`src/rtl/rv_mem_pkg.sv`:
```
// Shared types and constants for the data-memory sequencing controller:
// RV32I load/store funct3 codes, controller states and port identifiers.
package rv_mem_pkg;

  localparam logic [2:0] F3_B  = 3'b000;
  localparam logic [2:0] F3_H  = 3'b001;
  localparam logic [2:0] F3_W  = 3'b010;
  localparam logic [2:0] F3_BU = 3'b100;
  localparam logic [2:0] F3_HU = 3'b101;

  typedef enum logic [1:0] {
    IDLE   = 2'd0,
    ACCESS = 2'd1,
    MERGE  = 2'd2
  } state_t;

  localparam logic PORT_CORE = 1'b0;
  localparam logic PORT_DBG  = 1'b1;

  // Access width in bytes; funct3[2] only selects zero extension.
  function automatic logic [2:0] size_bytes(input logic [2:0] f3);
    case (f3[1:0])
      2'b00:   size_bytes = 3'd1;
      2'b01:   size_bytes = 3'd2;
      default: size_bytes = 3'd4;
    endcase
  endfunction

endpackage

```
`src/rtl/mem_lane_fmt.sv`:
```
// Byte/half lane handling: load extract with sign/zero extension, and the
// store-side merge of a byte or half into a previously read word.
module mem_lane_fmt
  import rv_mem_pkg::*;
(
  input  logic [2:0]  size,
  input  logic [1:0]  off,
  input  logic [31:0] word,
  input  logic [15:0] wdata,
  output logic [31:0] load_data,
  output logic [31:0] merged
);

  logic        [7:0]  lane_b;
  logic        [15:0] lane_h;
  logic signed [7:0]  lane_b_s;
  logic signed [15:0] lane_h_s;

  always_comb begin
    lane_b   = word[{off, 3'b000} +: 8];
    lane_h   = word[{off[1], 4'b0000} +: 16];
    lane_b_s = lane_b;
    lane_h_s = lane_h;
    case (size)
      F3_B:    load_data = 32'(lane_b_s);
      F3_H:    load_data = 32'(lane_h_s);
      F3_BU:   load_data = {24'd0, lane_b};
      F3_HU:   load_data = {16'd0, lane_h};
      default: load_data = word;
    endcase
  end

  always_comb begin
    merged = word;
    case (size[1:0])
      2'b00:   merged[{off, 3'b000} +: 8]     = wdata[7:0];
      2'b01:   merged[{off[1], 4'b0000} +: 16] = wdata[15:0];
      default: ;
    endcase
  end

endmodule

```
`src/rtl/dmem_ctrl.sv`:
```
// Two-port (core / debug) arbiter and sequencer in front of a word-write-only
// data memory; byte and half stores are done as read-modify-write.
module dmem_ctrl
  import rv_mem_pkg::*;
#(
  parameter int MEM_BYTES  = 1024,
  parameter int STARVE_MAX = 4
) (
  input  logic        clk,
  input  logic        rst,
  input  logic        c_req,
  input  logic        c_we,
  input  logic [2:0]  c_size,
  input  logic [31:0] c_addr,
  input  logic [31:0] c_wdata,
  output logic        c_gnt,
  output logic        c_rvalid,
  output logic [31:0] c_rdata,
  output logic        c_err,
  input  logic        d_req,
  input  logic        d_we,
  input  logic [31:0] d_addr,
  input  logic [31:0] d_wdata,
  output logic        d_gnt,
  output logic        d_rvalid,
  output logic [31:0] d_rdata,
  output logic        d_err,
  output logic [31:0] mem_addr,
  output logic [31:0] mem_wdata,
  output logic        mem_we,
  input  logic [31:0] mem_rdata
);

  localparam int               CNT_W   = $clog2(STARVE_MAX + 1);
  localparam logic [CNT_W-1:0] CNT_MAX = CNT_W'(STARVE_MAX);

  state_t           state;
  logic [CNT_W-1:0] starve_cnt;

  logic        txn_port;
  logic        txn_we;
  logic [2:0]  txn_size;
  logic [31:0] txn_addr;
  logic [31:0] txn_wdata;
  logic [31:0] merge_q;

  logic        dbg_wins;
  logic        f3_legal;
  logic        misalign;
  logic        out_of_range;
  logic        acc_err;
  logic        sub_store;
  logic        fin;
  logic        fin_err;
  logic [32:0] last_byte;
  logic [31:0] fin_data;
  logic [31:0] fmt_word;
  logic [31:0] load_data;
  logic [31:0] merged;

  // Arbitration: core by default, debug when the core is quiet or starved out.
  always_comb begin
    dbg_wins = d_req && (!c_req || (starve_cnt == CNT_MAX));
    c_gnt    = (state == IDLE) && c_req && !dbg_wins;
    d_gnt    = (state == IDLE) && dbg_wins;
  end

  // Legality of the latched transaction; debug accesses are latched as words.
  always_comb begin
    f3_legal     = txn_we ? (txn_size inside {F3_B, F3_H, F3_W})
                          : (txn_size inside {F3_B, F3_H, F3_W, F3_BU, F3_HU});
    misalign     = ((txn_size[1:0] == 2'b01) && txn_addr[0]) ||
                   ((txn_size[1:0] == 2'b10) && (txn_addr[1:0] != 2'b00));
    last_byte    = {1'b0, txn_addr} + {30'd0, size_bytes(txn_size)} - 33'd1;
    out_of_range = last_byte >= 33'(MEM_BYTES);
    acc_err      = !f3_legal || misalign || out_of_range;
    sub_store    = txn_we && (txn_size != F3_W) && !acc_err;
  end

  always_comb begin
    fin      = ((state == ACCESS) && !sub_store) || (state == MERGE);
    fin_err  = (state == ACCESS) && acc_err;
    fin_data = ((state == ACCESS) && !txn_we && !acc_err) ? load_data : '0;
    fmt_word = (state == MERGE) ? merge_q : mem_rdata;
  end

  mem_lane_fmt u_fmt (
    .size      (txn_size),
    .off       (txn_addr[1:0]),
    .word      (fmt_word),
    .wdata     (txn_wdata[15:0]),
    .load_data (load_data),
    .merged    (merged)
  );

  // Memory drive decodes straight from state so a reset kills a write at once.
  always_comb begin
    mem_addr  = '0;
    mem_wdata = '0;
    mem_we    = 1'b0;
    case (state)
      ACCESS: begin
        mem_addr = {txn_addr[31:2], 2'b00};
        if (txn_we && !acc_err && (txn_size == F3_W)) begin
          mem_we    = 1'b1;
          mem_wdata = txn_wdata;
        end
      end
      MERGE: begin
        mem_addr  = {txn_addr[31:2], 2'b00};
        mem_we    = 1'b1;
        mem_wdata = merged;
      end
      default: ;
    endcase
  end

  always_ff @(posedge clk or negedge rst) begin
    if (!rst) begin
      state      <= IDLE;
      starve_cnt <= '0;
      c_rvalid   <= 1'b0;
      c_err      <= 1'b0;
      c_rdata    <= '0;
      d_rvalid   <= 1'b0;
      d_err      <= 1'b0;
      d_rdata    <= '0;
    end else begin
      c_rvalid <= fin && (txn_port == PORT_CORE);
      c_err    <= fin_err && (txn_port == PORT_CORE);
      c_rdata  <= (txn_port == PORT_CORE) ? fin_data : '0;
      d_rvalid <= fin && (txn_port == PORT_DBG);
      d_err    <= fin_err && (txn_port == PORT_DBG);
      d_rdata  <= (txn_port == PORT_DBG) ? fin_data : '0;
      case (state)
        IDLE: begin
          if (d_gnt) begin
            starve_cnt <= '0;
          end else if (d_req && (starve_cnt != CNT_MAX)) begin
            starve_cnt <= starve_cnt + 1'b1;
          end
          if (c_gnt || d_gnt) begin
            state <= ACCESS;
          end
        end
        ACCESS:  state <= sub_store ? MERGE : IDLE;
        MERGE:   state <= IDLE;
        default: state <= IDLE;
      endcase
    end
  end

  // Transaction and merge registers carry data only; state gates their use.
  always_ff @(posedge clk) begin
    if (c_gnt) begin
      txn_port  <= PORT_CORE;
      txn_we    <= c_we;
      txn_size  <= c_size;
      txn_addr  <= c_addr;
      txn_wdata <= c_wdata;
    end else if (d_gnt) begin
      txn_port  <= PORT_DBG;
      txn_we    <= d_we;
      txn_size  <= F3_W;
      txn_addr  <= d_addr;
      txn_wdata <= d_wdata;
    end
    if (state == ACCESS) begin
      merge_q <= mem_rdata;
    end
  end

endmodule

```
`config.mk`:
```
export PLATFORM = ihp-sg13g2
export DESIGN_NAME = dmem_ctrl
export DESIGN_NICKNAME = d
export VERILOG_FILES = /design/src/rtl/rv_mem_pkg.sv /design/src/rtl/mem_lane_fmt.sv /design/src/rtl/dmem_ctrl.sv
export SDC_FILE = /design/constraint.sdc
export NUM_CORES = 1
export LEC_CHECK = 0
export ABC_AREA = 1
export BUFFER_PORTS_ARGS = -buffer_cell sg13g2_buf_2
export CORE_ASPECT_RATIO = 1.2
export CORE_MARGIN = 30
export CORE_UTILIZATION = 24
export CTS_BUF_LIST = sg13g2_buf_4 sg13g2_buf_8
export DETAILED_ROUTE_END_ITERATION = 10
export GPL_TIMING_DRIVEN = 0
export SLEW_MARGIN = 5
export SYNTH_ARGS = -nofsm -noshare
export SYNTH_HDL_FRONTEND = slang
export SYNTH_SLANG_ARGS = --single-unit
```
`constraint.sdc`:
```
create_clock -name clk -period 5.1 [get_ports clk]
set_input_delay 0 -clock clk [delete_from_list [all_inputs] [get_ports clk]]
set_output_delay 0 -clock clk [all_outputs]
set_load 0.05 [all_outputs]
```
`ihp-sg13g2_excerpts/config.mk`:
```
# From ihp-sg13g2/config.mk (excerpt)
# A value set with ?= is a default, which the design's own settings replace.
export DONT_USE_CELLS += \
sg13g2_lgcp_1 \
sg13g2_sighold \
sg13g2_slgcp_1 \
sg13g2_dfrbp_2
export CORE_MARGIN ?= 17.5
export PLACE_DENSITY ?= 0.65
export MIN_ROUTING_LAYER    ?= Metal2
export MAX_ROUTING_LAYER    ?= Metal5
```
`ihp-sg13g2_excerpts/tech.lef`:
```
# From ihp-sg13g2/lef/sg13g2_tech.lef (excerpt)
LAYER Metal2
  TYPE ROUTING ;
  DIRECTION VERTICAL ;
  PITCH 0.48 ;
  WIDTH 0.20 ;
END Metal2
LAYER Metal3
  TYPE ROUTING ;
  DIRECTION HORIZONTAL ;
  PITCH 0.42 ;
  WIDTH 0.20 ;
END Metal3
LAYER Metal4
  TYPE ROUTING ;
  DIRECTION VERTICAL ;
  PITCH 0.48 ;
  WIDTH 0.20 ;
END Metal4
LAYER Metal5
  TYPE ROUTING ;
  DIRECTION HORIZONTAL ;
  PITCH 0.42 ;
  WIDTH 0.20 ;
END Metal5
# From ihp-sg13g2/lef/sg13g2_stdcell.lef (excerpt)
SITE CoreSite
  CLASS CORE ;
  SIZE 0.48 BY 3.78 ;
END CoreSite
```
`ihp-sg13g2_excerpts/setRC.tcl`:
```
# From ihp-sg13g2/setRC.tcl (excerpt)
# kohm/um and pF/um, for estimates until the routed wires are extracted.
set_layer_rc -layer Metal2 -resistance 2.53519E-03 -capacitance 1.69121E-04
set_layer_rc -layer Metal3 -resistance 1.54329E-03 -capacitance 1.82832E-04
set_layer_rc -layer Metal4 -resistance 6.31424E-04 -capacitance 1.66454E-04
set_layer_rc -layer Metal5 -resistance 6.84051E-04 -capacitance 8.57431E-05
set_wire_rc -signal -resistance 2.07259E-03 -capacitance 1.73072E-04
set_wire_rc -clock -resistance 2.48603E-03 -capacitance 1.44812E-04
```
`ihp-sg13g2_excerpts/cells.lib`:
```
/* An excerpt, not the whole library; the values are those that the flow read. It holds, for a
   selection of cell families, the type with the most total area after synthesis of run 1. Some
   cells of the worst setup path after synthesis of run 1 are included. Delay tables are given for
   some arcs of that path, cut to the rows and columns near its slews and loads. Other cells,
   attributes and tables are omitted. */
/* ihp-sg13g2/lib/sg13g2_stdcell_typ_1p20V_25C.lib */
library (sg13g2_stdcell_typ_1p20V_25C) {
  delay_model : table_lookup;
  capacitive_load_unit (1,pf);
  leakage_power_unit : "1pW";
  time_unit : "1ns";
  voltage_unit : "1V";
  nom_temperature : 25;
  nom_voltage : 1.2;
  operating_conditions (sg13g2_stdcell_typ_1p20V_25C) {
    process : 1;
    temperature : 25;
    voltage : 1.2;
  }
  lu_table_template (TIMING_DELAY_7x7ds1) {
    variable_1 : input_net_transition;
    variable_2 : total_output_net_capacitance;
  }
  cell (sg13g2_a21oi_1) {
    area : 9.072;
    cell_leakage_power : 114.477;
    pin (Y) {
      direction : "output";
      function : "!((A1*A2)+B1)";
    }
    pin (A1) {
      direction : "input";
      capacitance : 0.00301392;
    }
    pin (A2) {
      direction : "input";
      capacitance : 0.00304949;
    }
    pin (B1) {
      direction : "input";
      capacitance : 0.00287829;
    }
  }
  cell (sg13g2_buf_8) {
    area : 23.5872;
    pin (X) {
      direction : "output";
      function : "A";
      timing () {
        related_pin : "A";
        timing_sense : positive_unate;
        timing_type : combinational;
        cell_fall (TIMING_DELAY_7x7ds1) {
          index_1 ("0.0966, 0.174, 0.3294");
          index_2 ("0.001, 0.1872");
          values ( \
            "0.100198, 0.166951", \
            "0.124937, 0.193854", \
            "0.160674, 0.234479" \
          );
        }
      }
    }
    pin (A) {
      direction : "input";
      capacitance : 0.00856578;
    }
  }
  cell (sg13g2_dfrbpq_1) {
    area : 48.9888;
    cell_leakage_power : 510.516;
    pin (Q) {
      direction : "output";
      function : "IQ";
      timing () {
        related_pin : "CLK";
        timing_sense : non_unate;
        timing_type : rising_edge;
        cell_rise (TIMING_DELAY_7x7ds1) {
          index_1 ("0.0186, 0.0966");
          index_2 ("0.0234, 0.039");
          values ( \
            "0.221556, 0.264872", \
            "0.259702, 0.303134" \
          );
        }
      }
    }
    pin (CLK) {
      direction : "input";
      capacitance : 0.00276968;
    }
    pin (D) {
      direction : "input";
      capacitance : 0.00141962;
    }
    pin (RESET_B) {
      direction : "input";
      capacitance : 0.00508666;
    }
    ff (IQ,IQN) {
      clear : "RESET_B'";
      clocked_on : "CLK";
      next_state : "D";
    }
  }
  cell (sg13g2_inv_8) {
    area : 18.144;
    pin (Y) {
      direction : "output";
      function : "!(A)";
      timing () {
        related_pin : "A";
        timing_sense : negative_unate;
        timing_type : combinational;
        cell_fall (TIMING_DELAY_7x7ds1) {
          index_1 ("0.0966, 0.174");
          index_2 ("0.001, 0.1872");
          values ( \
            "0.0310848, 0.117886", \
            "0.0387197, 0.151832" \
          );
        }
      }
    }
    pin (A) {
      direction : "input";
      capacitance : 0.0224507;
    }
  }
  cell (sg13g2_nand2_1) {
    area : 7.2576;
    cell_leakage_power : 81.2456;
    pin (Y) {
      direction : "output";
      function : "!(A*B)";
      timing () {
        related_pin : "B";
        timing_sense : negative_unate;
        timing_type : combinational;
        cell_fall (TIMING_DELAY_7x7ds1) {
          index_1 ("0.0186, 0.0966");
          index_2 ("0.001, 0.0234");
          values ( \
            "0.0350609, 0.128175", \
            "0.0596944, 0.16506" \
          );
        }
      }
    }
    pin (A) {
      direction : "input";
      capacitance : 0.00288593;
    }
    pin (B) {
      direction : "input";
      capacitance : 0.00297812;
    }
  }
  cell (sg13g2_nor2_2) {
    area : 10.8864;
    pin (Y) {
      direction : "output";
      function : "!(A+B)";
      timing () {
        related_pin : "A";
        timing_sense : negative_unate;
        timing_type : combinational;
        cell_rise (TIMING_DELAY_7x7ds1) {
          index_1 ("0.0186, 0.0966");
          index_2 ("0.001, 0.0234");
          values ( \
            "0.0393946, 0.106203", \
            "0.0627281, 0.136898" \
          );
        }
      }
    }
    pin (A) {
      direction : "input";
      capacitance : 0.00580332;
    }
    pin (B) {
      direction : "input";
      capacitance : 0.00560432;
    }
  }
}
```
After elaboration in Yosys (flattened, before gate mapping)
Index checks and enable logic that the tools add are counted.
- $add $sub $neg: 5
- $lt $le $gt $ge: 1
- equality and inequality tests: 12
- shift operators: 6
- multiplexer cells: 28
- bitwise operators: 1
- reductions and logical operators: 41
- operators by type and width (cell ; number):
    $mux W32 ; 10
    $pmux W32 S2 ; 2
    $pmux W32 S4 ; 1
    $bwmux W32 ; 2
    $add A32 B3 Y33 ; 1
    $ge A33 B11 Y1 const B ; 1
    $sub A33 B1 Y33 const B ; 1
    $shift A16 B7 Y32 const A ; 1
    $shift A8 B7 Y32 const A ; 1
    $shiftx A16 B7 Y32 ; 1
    $shiftx A32 B6 Y16 ; 1
    $shiftx A32 B6 Y8 ; 1
    $shiftx A8 B7 Y32 ; 1
    $logic_and A1 B1 Y1 ; 19
    $neg A5 Y7 ; 2
    $mux W3 ; 4
    $eq A3 B3 Y1 const B ; 3
    $logic_not A1 Y1 ; 6
    $logic_or A1 B1 Y1 ; 6
    $pmux W3 S2 ; 1
    $reduce_bool A2 Y1 ; 3
    $reduce_bool A5 Y1 ; 1
    $eq A2 B1 Y1 const B ; 2
    $eq A2 B2 Y1 const B ; 2
    other kinds (16) ; 21
- bits in registers: 174
- input port bits: 169
- output and inout port bits: 135
- logic and storage cells: 108

Longest topological paths before layout
Gate-level depths: netlist of run 1.
- depth after elaboration: 12
- depth in mapped cells: 26
- depth with buffers taken out: 24

Cells and area by module
Synthesis of run 1 repeated with hierarchy kept, for this count alone.
- cell total of the unflattened synthesis: 1511
- area total of the unflattened synthesis: 19607.8 um2
- modules (own cells, without submodules) (module ; times used ; cells each ; area an instance (um2) ; sequential area each (um2)):
    dmem_ctrl ; 1 ; 1229 ; 17274.6 ; 8524.1
    mem_lane_fmt ; 1 ; 282 ; 2333.1 ; 0.0

Worst setup path before layout of run 1
Ideal clock, no wire load.
- path type: register to register
- from: register txn_size[1]
- to: register c_rdata[13]
- library setup time: 0.131 ns
- data arrival time: 1.816 ns
- required time: 4.969 ns
- path slack: 3.152 ns
- stages on the path, launching flop included: 22
- path buffers: 2
- period minus slack after synthesis: 1.948 ns
- cells stage by stage: dfrbpq_1 -> inv_8 -> nand2_2 -> nand3_1 -> nor2_1 -> nand2_2 -> o21ai_1 -> nand3_1 -> nand2_2 -> nand2_2 -> o21ai_1 -> nand2b_2 -> nand2_2 -> xor2_1 -> nand2_1 -> nor2_2 -> nand2_2 -> nor2_2 -> nand3_1 -> buf_8 -> buf_16 -> nor3_1
- word-level cells in the longest chain between the ends: 10
- elaborated cells between the ends (all ways): 26
- those cells by class: add/sub (2); order compare (1); eq/ne (6); mux (5); reduce/logical (12)
- ends and longest elaborated chain (element ; line ; RTL):
    from (decl) ; dmem_ctrl.sv:42 ; logic [2:0] txn_size;
    from (signal assigned) ; dmem_ctrl.sv:158 ; txn_size <= c_size;
    $eq A2 B1 Y1 (tied with other cells) ; rv_mem_pkg.sv:22, dmem_ctrl.sv:72 ;
    $pmux W3 S2 (tied with other cells) ; rv_mem_pkg.sv:22 ; case (f3[1:0])
    $add A32 B3 Y33 or $mux W1 (tied branches) ; dmem_ctrl.sv:74, dmem_ctrl.sv:70 ;
    $sub A33 B1 Y33 or $logic_not A1 Y1 (tied branches) ; dmem_ctrl.sv:74, dmem_ctrl.sv:76 ;
    $ge A33 B11 Y1 or $logic_or A1 B1 Y1 (tied branches) ; dmem_ctrl.sv:75, dmem_ctrl.sv:76 ;
    $logic_or A1 B1 Y1 ; dmem_ctrl.sv:76 ; acc_err = !f3_legal || misalign || out_of_range;
    $logic_not A1 Y1 ; dmem_ctrl.sv:83 ; fin_data = ((state == ACCESS) && !txn_we && !acc_err) ? load_data : '0;
    $logic_and A1 B1 Y1 ; dmem_ctrl.sv:83 ;
    $mux W32 * ; dmem_ctrl.sv:83 ;
    $mux W32 * ; dmem_ctrl.sv:131 ; c_rdata <= (txn_port == PORT_CORE) ? fin_data : '0;
    to (signal assigned) ; dmem_ctrl.sv:131 ;
    to (decl) ; dmem_ctrl.sv:18 ; output logic [31:0] c_rdata,
Mark *: on every way between the ends. The rest lies on a longest branch, timed or not.
A chain may end at the register's enable or synchronous reset.

Worst setup path after layout of run 1
- from: register txn_size[1]
- to: output mem_wdata[6]
- word-level cells in the longest chain between the ends: 11
- elaborated cells between the ends (all ways): 27
- those cells by class: add/sub (2); order compare (1); eq/ne (6); mux (5); reduce/logical (13)
- ends and longest elaborated chain (element ; line ; RTL):
    $eq A2 B1 Y1 (tied with other cells) ; rv_mem_pkg.sv:22, mem_lane_fmt.sv:35, dmem_ctrl.sv:72 ;
    $pmux W3 S2 (tied with other cells) ; rv_mem_pkg.sv:22 ;
    $add A32 B3 Y33 or $mux W1 (tied branches) ; dmem_ctrl.sv:74, dmem_ctrl.sv:70 ;
    $sub A33 B1 Y33 or $logic_not A1 Y1 (tied branches) ; dmem_ctrl.sv:74, dmem_ctrl.sv:76 ;
    $ge A33 B11 Y1 or $logic_or A1 B1 Y1 (tied branches) ; dmem_ctrl.sv:75, dmem_ctrl.sv:76 ;
    $logic_or A1 B1 Y1 ; dmem_ctrl.sv:76 ;
    $logic_not A1 Y1 ; dmem_ctrl.sv:104 ; if (txn_we && !acc_err && (txn_size == F3_W)) begin
    $logic_and A1 B1 Y1 (2 in a row) ; dmem_ctrl.sv:104 ;
    $mux W32 ; dmem_ctrl.sv:104 ;
    $pmux W32 S2 * ; dmem_ctrl.sv:101 ; case (state)
    to (decl) ; dmem_ctrl.sv:29 ; output logic [31:0] mem_wdata,
Marked as above.

Cells and area after synthesis of run 1, for the excerpt's cell types
- cells by type (cell type ; number ; total area (um2)):
    dfrbpq_1 ; 174 ; 8524.1
    a21oi_1 ; 166 ; 1506.0
    nand2_1 ; 200 ; 1451.5
    buf_8 ; 6 ; 141.5
    nor2_2 ; 2 ; 21.8
    inv_8 ; 1 ; 18.1
    types not in the excerpt (30) ; 793 ; 7308.4
    all cells ; 1342 ; 18971.4

Cell delays on the worst setup path before layout of run 1
Ideal clock, no wire load.
- path type: register to register
- launch clock arrival: 0.0000 ns
- arcs (cell type ; arc ; edge in and out ; input slew (ns) ; fanout ; output load (pF) ; arc delay (ns)):
    dfrbpq_1 ; CLK to Q ; rise to rise ; 0.0000 ; 4 ; 0.0317 ; 0.2355
    inv_8 ; A to Y ; rise to fall ; 0.1364 ; 6 ; 0.0227 ; 0.0467
    nand2_2 ; B to Y ; fall to rise ; 0.0331 ; 2 ; 0.0052 ; 0.0355
    nand3_1 ; A to Y ; rise to fall ; 0.0267 ; 1 ; 0.0031 ; 0.0593
    nor2_1 ; A to Y ; fall to rise ; 0.0549 ; 1 ; 0.0057 ; 0.0811
    nand2_2 ; A to Y ; rise to fall ; 0.0708 ; 2 ; 0.0063 ; 0.0550
    o21ai_1 ; A2 to Y ; fall to rise ; 0.0407 ; 2 ; 0.0080 ; 0.1169
    nand3_1 ; A to Y ; rise to fall ; 0.1170 ; 1 ; 0.0055 ; 0.1044
    nand2_2 ; A to Y ; fall to rise ; 0.0850 ; 4 ; 0.0167 ; 0.0659
    nand2_2 ; A to Y ; rise to fall ; 0.0552 ; 1 ; 0.0032 ; 0.0427
    o21ai_1 ; A2 to Y ; fall to rise ; 0.0336 ; 3 ; 0.0110 ; 0.1350
    nand2b_2 ; B to Y ; rise to fall ; 0.1442 ; 1 ; 0.0055 ; 0.0692
    nand2_2 ; A to Y ; fall to rise ; 0.0506 ; 1 ; 0.0052 ; 0.0350
    xor2_1 ; B to X ; rise to rise ; 0.0345 ; 1 ; 0.0031 ; 0.0933
    nand2_1 ; B to Y ; rise to fall ; 0.0623 ; 1 ; 0.0058 ; 0.0705
    nor2_2 ; A to Y ; fall to rise ; 0.0494 ; 1 ; 0.0057 ; 0.0632
    nand2_2 ; A to Y ; rise to fall ; 0.0491 ; 3 ; 0.0140 ; 0.0668
    nor2_2 ; B to Y ; fall to rise ; 0.0580 ; 2 ; 0.0058 ; 0.0576
    nand3_1 ; A to Y ; rise to fall ; 0.0491 ; 1 ; 0.0084 ; 0.1006
    buf_8 ; A to X ; fall to fall ; 0.0967 ; 10 ; 0.0952 ; 0.1340
    buf_16 ; A to X ; fall to fall ; 0.0524 ; 10 ; 0.0463 ; 0.0873
    nor3_1 ; C to Y ; fall to rise ; 0.0257 ; 1 ; 0.0014 ; 0.0609
- data arrival time: 1.8164 ns
- required time: 4.9687 ns
- path slack: 3.1523 ns

==> flow_metrics.py, run 1 <==
metrics = {
    "clock_tree": {
        "cts_buffer_depth": 3,
        "clk_pin_slew_worst_paths_ns": 0.03,
        "cts_inserted_buffers": 49,
        "insertion_delay_ns": 0.31,
        "cts_resized": 0,
        "root_buffer": "buf_8",
        "tritoncts": "done",
        "cts_hold_buf": 166,
        "cts.sinks": 174,
        "h-tree-depth": 5,
        "postCtsSetupBuffers": 0,
    },
    "placement": {
        "dpl_cell_area_sq_um": 23140,
        "gp_congestion": 0.5887,
        "dpl_worst_slack_ns": 2.064,
        "post-dp-hpwl_microns": 56420,
        "port_buffers": 301,
    },
    "critical_path": {
        "end_kind": "output port",
        "critPathTopFamily": "simple AND/OR/NAND/NOR gates",
        "arrival_ns": 3.06,
        "worst_ep_required_time_ns": 5.10,
        "cpMostUsedCell": "nand2_1",
        "critical-path-max-stage-delay_ns": 0.27,
        "start_kind": "register",
        "critPathKind": "register to output port",
        "crit_buf_inv": 5,
        "cp_max_fo": 8,
        "crit_slowest_cell": "dfrbpq_1",
    },
    "global_route": {
        "grt_pass1_wl_microns": 96820,
        "grt_pass1_vias": 12310,
        "gr-total-overflow": 0,
        "grt_usage_pct": 7.517,
        "antenna_found_initial": 0,
        "grt_max_degree": 17,
    },
    "floorplan": {
        "coreArea_sq_um": 78480,
        "die_w_microns": 316.7,
        "n_tap_cell": 0,
        "start_util_pct": 24.18,
        "rows": 81,
        "die_area_sq_um": 116500,
        "io_pins": 304,
        "chipHeight_microns": 368.0,
    },
    "logic_synthesis": {
        "mappedNetlistArea_sq_um": 18970,
        "synth_seq_area_share_pct": 44.93,
        "synthFlopType": "dfrbpq_1",
        "ys_warn_count": 1,
        "ys_types": 36,
        "synthCells": 1342,
        "avgSynthCellArea_sq_um": 14.14,
        "ys_seq_elements": 174,
    },
    "timing": {
        "setup_violations": 0,
        "tns_ns": 0,
        "whs_ns": 0.02367,
        "fmax_mhz": 326.4,
        "tightest_slew_ns": 0.5428,
        "drv_fanout": 1,
        "skew_ns": 0.01088,
        "fin_ws_ns": 2.037,
        "fin_crit_sh_pct": 60.07,
        "hold_viol": 0,
        "timing.final.max_slew_violations": 0,
        "rsz0062_at_grt": "false",
        "slew_headroom_pct": 78.35,
        "fin_crit_ns": 3.063,
    },
    "detailed_routing": {
        "num_vias": 11770,
        "wl_per_cell_microns": 32.89,
        "ant_nets": 0,
        "via_per_inst": 5.686,
        "firstDrtPassIters": 7,
        "routed_wl_microns": 68080,
        "drc": 0,
        "drtIter0Drc": 595,
    },
    "min_path": {
        "hp-class": "input pin to asynchronous set/reset pin",
    },
    "final_layout": {
        "syn_to_final_growth_pct": 42.74,
        "fin_util_pct": 34.51,
        "drive_gt1_share_pct": 20.77,
        "diodes": 0,
        "fin_area_sq_um": 27090,
        "nets": 2227,
    },
    "power_and_ir_drop": {
        "leakage_nw": 3376,
        "power_density_nw_per_um2": 175.6,
        "max-vdd-ir-drop_mv": 4.420,
    },
    "run_status": {
        "violations": "max-fanout violations",
        "status": "complete, but fails checks",
    },
    "run": {
        "cap_violations": 0,
    },
}
[worst paths after layout]
check                      depth (start not counted)         from  slack (ns)      endpoint
setup / recovery                                  25  txn_size[1]        2.04  mem_wdata[6]
hold / removal                                     2          rst        0.02      state[0]
setup reg to reg                                  25  txn_size[1]        2.10   c_rdata[25]
hold reg to reg                                    1     state[1]        0.28      state[1]
max in group asynchronous                          7          rst        3.99   c_rdata[26]
min in group clk                                   4        c_req        0.06      txn_port
[power by group]
group	total, mW	internal, mW	switching (mW)
registers	2.18	2.09	0.0897
clock network	1.17	0.713	0.453
logic	1.41	0.565	0.841
total	4.75	3.37	1.38
[flip-flops by register name (all words and copies together), names as in the netlist]
signal      count
d_err           1
state           2
d_rvalid        1
c_rdata        32
txn_wdata      32
txn_size        3
txn_port        1
txn_addr       32
merge_q        32
txn_we          1
c_err           1
d_rdata        32
starve_cnt      3
c_rvalid        1
[through the flow]
stage	instances	power, mW
2_1_floorplan	1443	2.966
3_3_place_gp	1744	3.320
3_5_place_dp	1840	3.387
4_1_cts	2069	4.749
5_1_grt	2070	4.984
6_report	2070	4.755
[synthesized netlist by cell type (23+ instances only)]
cell type | count | area share (%)
nand4_1 | 36 | 2.1
nand3_1 | 27 | 1.3
inv_1 | 153 | 4.4
nor2_1 | 134 | 5.1
a21oi_1 | 166 | 7.9
nor3_1 | 35 | 1.7
o21ai_1 | 58 | 2.8
dfrbpq_1 | 174 | 45
buf_1 | 94 | 3.6
a22oi_1 | 95 | 5.4
nor3_2 | 42 | 3.6
xor2_1 | 23 | 1.8
nand2_1 | 200 | 7.7
[routing by layer]
| layer | wire length (microns) | up-vias | track usage, % | share of wire (%) |
|---|---|---|---|---|
| Metal1 | - | 5966 | - | - |
| Metal2 | 29290 | 5471 | 15.28 | 43 |
| Metal3 | 36800 | 318 | 14.58 | 54 |
| Metal4 | 1779 | 15 | 0.1371 | 2.6 |
| Metal5 | 219 | - | 0.04748 | 0.32 |
[cells in the final DEF (no fill, tap or decap), drive strengths merged]
cell	Yosys	layout
a21o	3	3
nor4	1	1
mux2	8	8
o21ai	58	58
a22oi	95	95
xor2	23	23
dlygate4sd3	0	166
a21oi	166	166
nor3	77	77
xnor2	11	11
nor2	136	136
dfrbpq	174	174
nand3	27	27
tielo	1	2
inv	157	171
nand3b	4	4
nand4	36	36
nand2b	8	8
and3	1	1
nor2b	5	5
buf	108	555
nand2	217	217
a221oi	12	12
tiehi	1	101
or2	1	1
and2	12	12
[area by class of cell]
cell class / instances / area, sq um
Fill cell: 5166 / 51390
Sequential cell: 174 / 8524
Multi-Input combinational cell: 901 / 8504
Timing Repair Buffer: 564 / 6145
Clock buffer: 49 / 1156
Buffer: 108 / 1052
Inverter: 157 / 880.0
Tie cell: 103 / 747.5
Clock inverter: 14 / 76.20
[cells by family after synthesis]
group           synth area share [%]
xor+xnor                       2.601
other cells                  0.07651
compound gates                 17.26
flops                          44.93
mux                           0.7651
buf+inv                        10.19
simple gates                   24.18
No activity file was read; power rests on OpenSTA's default activity.
==> inputs of run 2 (changes only) <==
==> constraint.sdc (replaced) <==
create_clock -name clk -period 2.79 [get_ports clk]
set_input_delay 0 -clock clk [delete_from_list [all_inputs] [get_ports clk]]
set_output_delay 0 -clock clk [all_outputs]
set_load 0.05 [all_outputs]
==> run 2 against run 1 <==
The flow still finishes with violations (max-fanout violations). Flip-flop and latch count unchanged. Highest routed layer unchanged. Worst setup slack worse by 1.9 ns. Count of clock-buffer cells in the layout unchanged.
==> flow_metrics.py, run 2 (synthesis gave the netlist of run 1 again) <==
metrics = {
    "timing": {
        "hold_viol": 0,
        "rsz0062_at_grt": "true",
        "fmax_mhz": 381.8,
        "fin_crit_ns": 2.619,
        "tns_ns": 0,
        "drv_fanout": 1,
        "tightest_slew_ns": 0.5658,
        "setup_violations": 0,
        "skew_ns": 0.009196,
        "slew_headroom_pct": 77.43,
        "timing.final.max_slew_violations": 0,
        "fin_crit_sh_pct": 93.88,
    },
    "placement": {
        "placed_cells": 1840,
        "dpl_cell_area_sq_um": 23140,
        "post-dp-hpwl_microns": 56420,
        "gp_congestion": 0.5887,
        "port_buffers": 301,
    },
    "final_layout": {
        "diodes": 0,
        "fin_area_sq_um": 27960,
        "final_common_cell": "buf_2",
        "syn_to_final_growth_pct": 47.37,
        "final_cells": 2092,
        "fin_util_pct": 35.63,
        "drive_gt1_share_pct": 22.51,
        "fillers": 5106,
        "nets": 2249,
        "mostFrequentLayoutCells": "buf_2, buf_1, nand2_1",
    },
    "detailed_routing": {
        "drc": 0,
        "num_vias": 11960,
        "ant_nets": 0,
        "wl_per_cell_microns": 32.87,
        "firstDrtPassIters": 4,
        "routed_wl_microns": 68770,
        "via_per_inst": 5.716,
        "drtIter0Drc": 604,
    },
    "critical_path": {
        "worstReg2RegStart": "txn_size[1]",
        "arrival_ns": 2.62,
        "reg2reg_slack_ns": 0.25,
        "timing.rr.end": "c_rdata[11]",
        "critical-path-max-stage-delay_ns": 0.22,
        "crit_buf_inv": 6,
        "cp_max_fo": 8,
        "end_kind": "output port",
        "critPathKind": "register to output port",
        "r2r_cells": 23,
        "cpMostUsedCell": "nand2_2",
        "worst_ep_required_time_ns": 2.79,
        "critPathTopFamily": "simple AND/OR/NAND/NOR gates",
        "crit_slowest_cell": "dfrbpq_2",
        "start_kind": "register",
    },
    "clock_tree": {
        "root_buffer": "buf_8",
        "cts.sinks": 174,
        "clk_pin_slew_worst_paths_ns": 0.03,
        "cts_buffer_depth": 3,
        "h-tree-depth": 5,
        "cts_inserted_buffers": 49,
        "insertion_delay_ns": 0.31,
        "tritoncts": "done",
    },
    "global_route": {
        "grt_pass1_vias": 12320,
        "grt_usage_pct": 7.533,
        "antenna_found_initial": 0,
        "gr-total-overflow": 0,
        "grt_max_degree": 17,
        "grt_pass1_wl_microns": 97030,
    },
    "run_status": {
        "violations": "max-fanout violations",
        "status": "complete, but fails checks",
    },
    "floorplan": {
        "n_tap_cell": 0,
        "chipHeight_microns": 368.0,
        "rows": 81,
        "die_area_sq_um": 116500,
        "coreArea_sq_um": 78480,
        "start_util_pct": 24.18,
        "io_pins": 304,
        "die_w_microns": 316.7,
    },
    "run": {
        "cap_violations": 0,
    },
    "power_and_ir_drop": {
        "leakage_nw": 3350,
        "max-vdd-ir-drop_mv": 4.406,
        "power_density_nw_per_um2": 312.2,
        "p_total_mw": 8.731,
    },
    "min_path": {
        "hp-class": "input pin to asynchronous set/reset pin",
    },
}
[run 2: changes by cell type in the layout (fill, tap and decap cells not counted), moves of 3 or more]
cell | previous run | this run
dfrbpq_2 | 0 | 4
buf_4 | 2 | 5
nor3_1 | 35 | 31
dfrbpq_1 | 174 | 170
nand2_2 | 17 | 37
nand2_1 | 200 | 180
buf_8 | 55 | 89
nor3_2 | 42 | 46
buf_1 | 191 | 202
buf_2 | 303 | 275
[run 2: worst max path at each step]
stage	start	to	slack (ns)	cells past startpoint
final	txn_size[1]	mem_wdata[9]	0.17	25
after floorplan	txn_size[1]	c_rdata[13]	0.84	21
after global routing	txn_size[1]	mem_wdata[4]	-0.11	23
after CTS	txn_size[1]	mem_wdata[4]	0.002	26
after global placement	txn_size[1]	mem_wdata[7]	0.25	25
after detailed placement	txn_size[1]	d_rdata[11]	-0.25	26
[run 2: what timing repair did]
action                                  in CTS  in global routing
hold endpoints to repair                   101                  0
endpoints found under the setup margin      83                 88
pin swaps                                    3                 12
hold buffers                               166                  0
gates resized for setup                     36                 79
setup buffers                                3                 19
[run 2: power by group]
part,switching (mW),internal (mW)
clock,0.829,1.30
sequential,0.163,3.82
combinational,1.56,1.05
[run 2: routing by layer]
metal / global-route usage [%] / wire (microns) / part of all wire, % / vias up
Metal1: - / - / - / 6021
Metal2: 15.37 / 29670 / 43 / 5547
Metal3: 14.55 / 36850 / 54 / 376
Metal4: 0.1515 / 2037 / 3.0 / 13
Metal5: 0.04748 / 210 / 0.31 / -
[run 2: layout make-up]
type | count | area [sq um] | share of cell area (%)
clock buffer | 49 | 1156 | 4.133
inverter | 157 | 880.0 | 3.147
buffer | 108 | 1089 | 3.893
tie | 103 | 747.5 | 2.673
timing repair buffer | 586 | 6871 | 24.57
sequential | 174 | 8531 | 30.51
clock inverter | 14 | 76.20 | 0.2725
multi-input combinational | 901 | 8613 | 30.80
[run 2: metrics by stage]
step                      worst slack (ns)  hold slack (ns)
after floorplan                     0.8423          0.09701
after global placement              0.2455           0.1730
after detailed placement           -0.2456           0.1782
after CTS                         0.001902          0.01400
after global routing               -0.1097          0.01867
final                               0.1707          0.02946
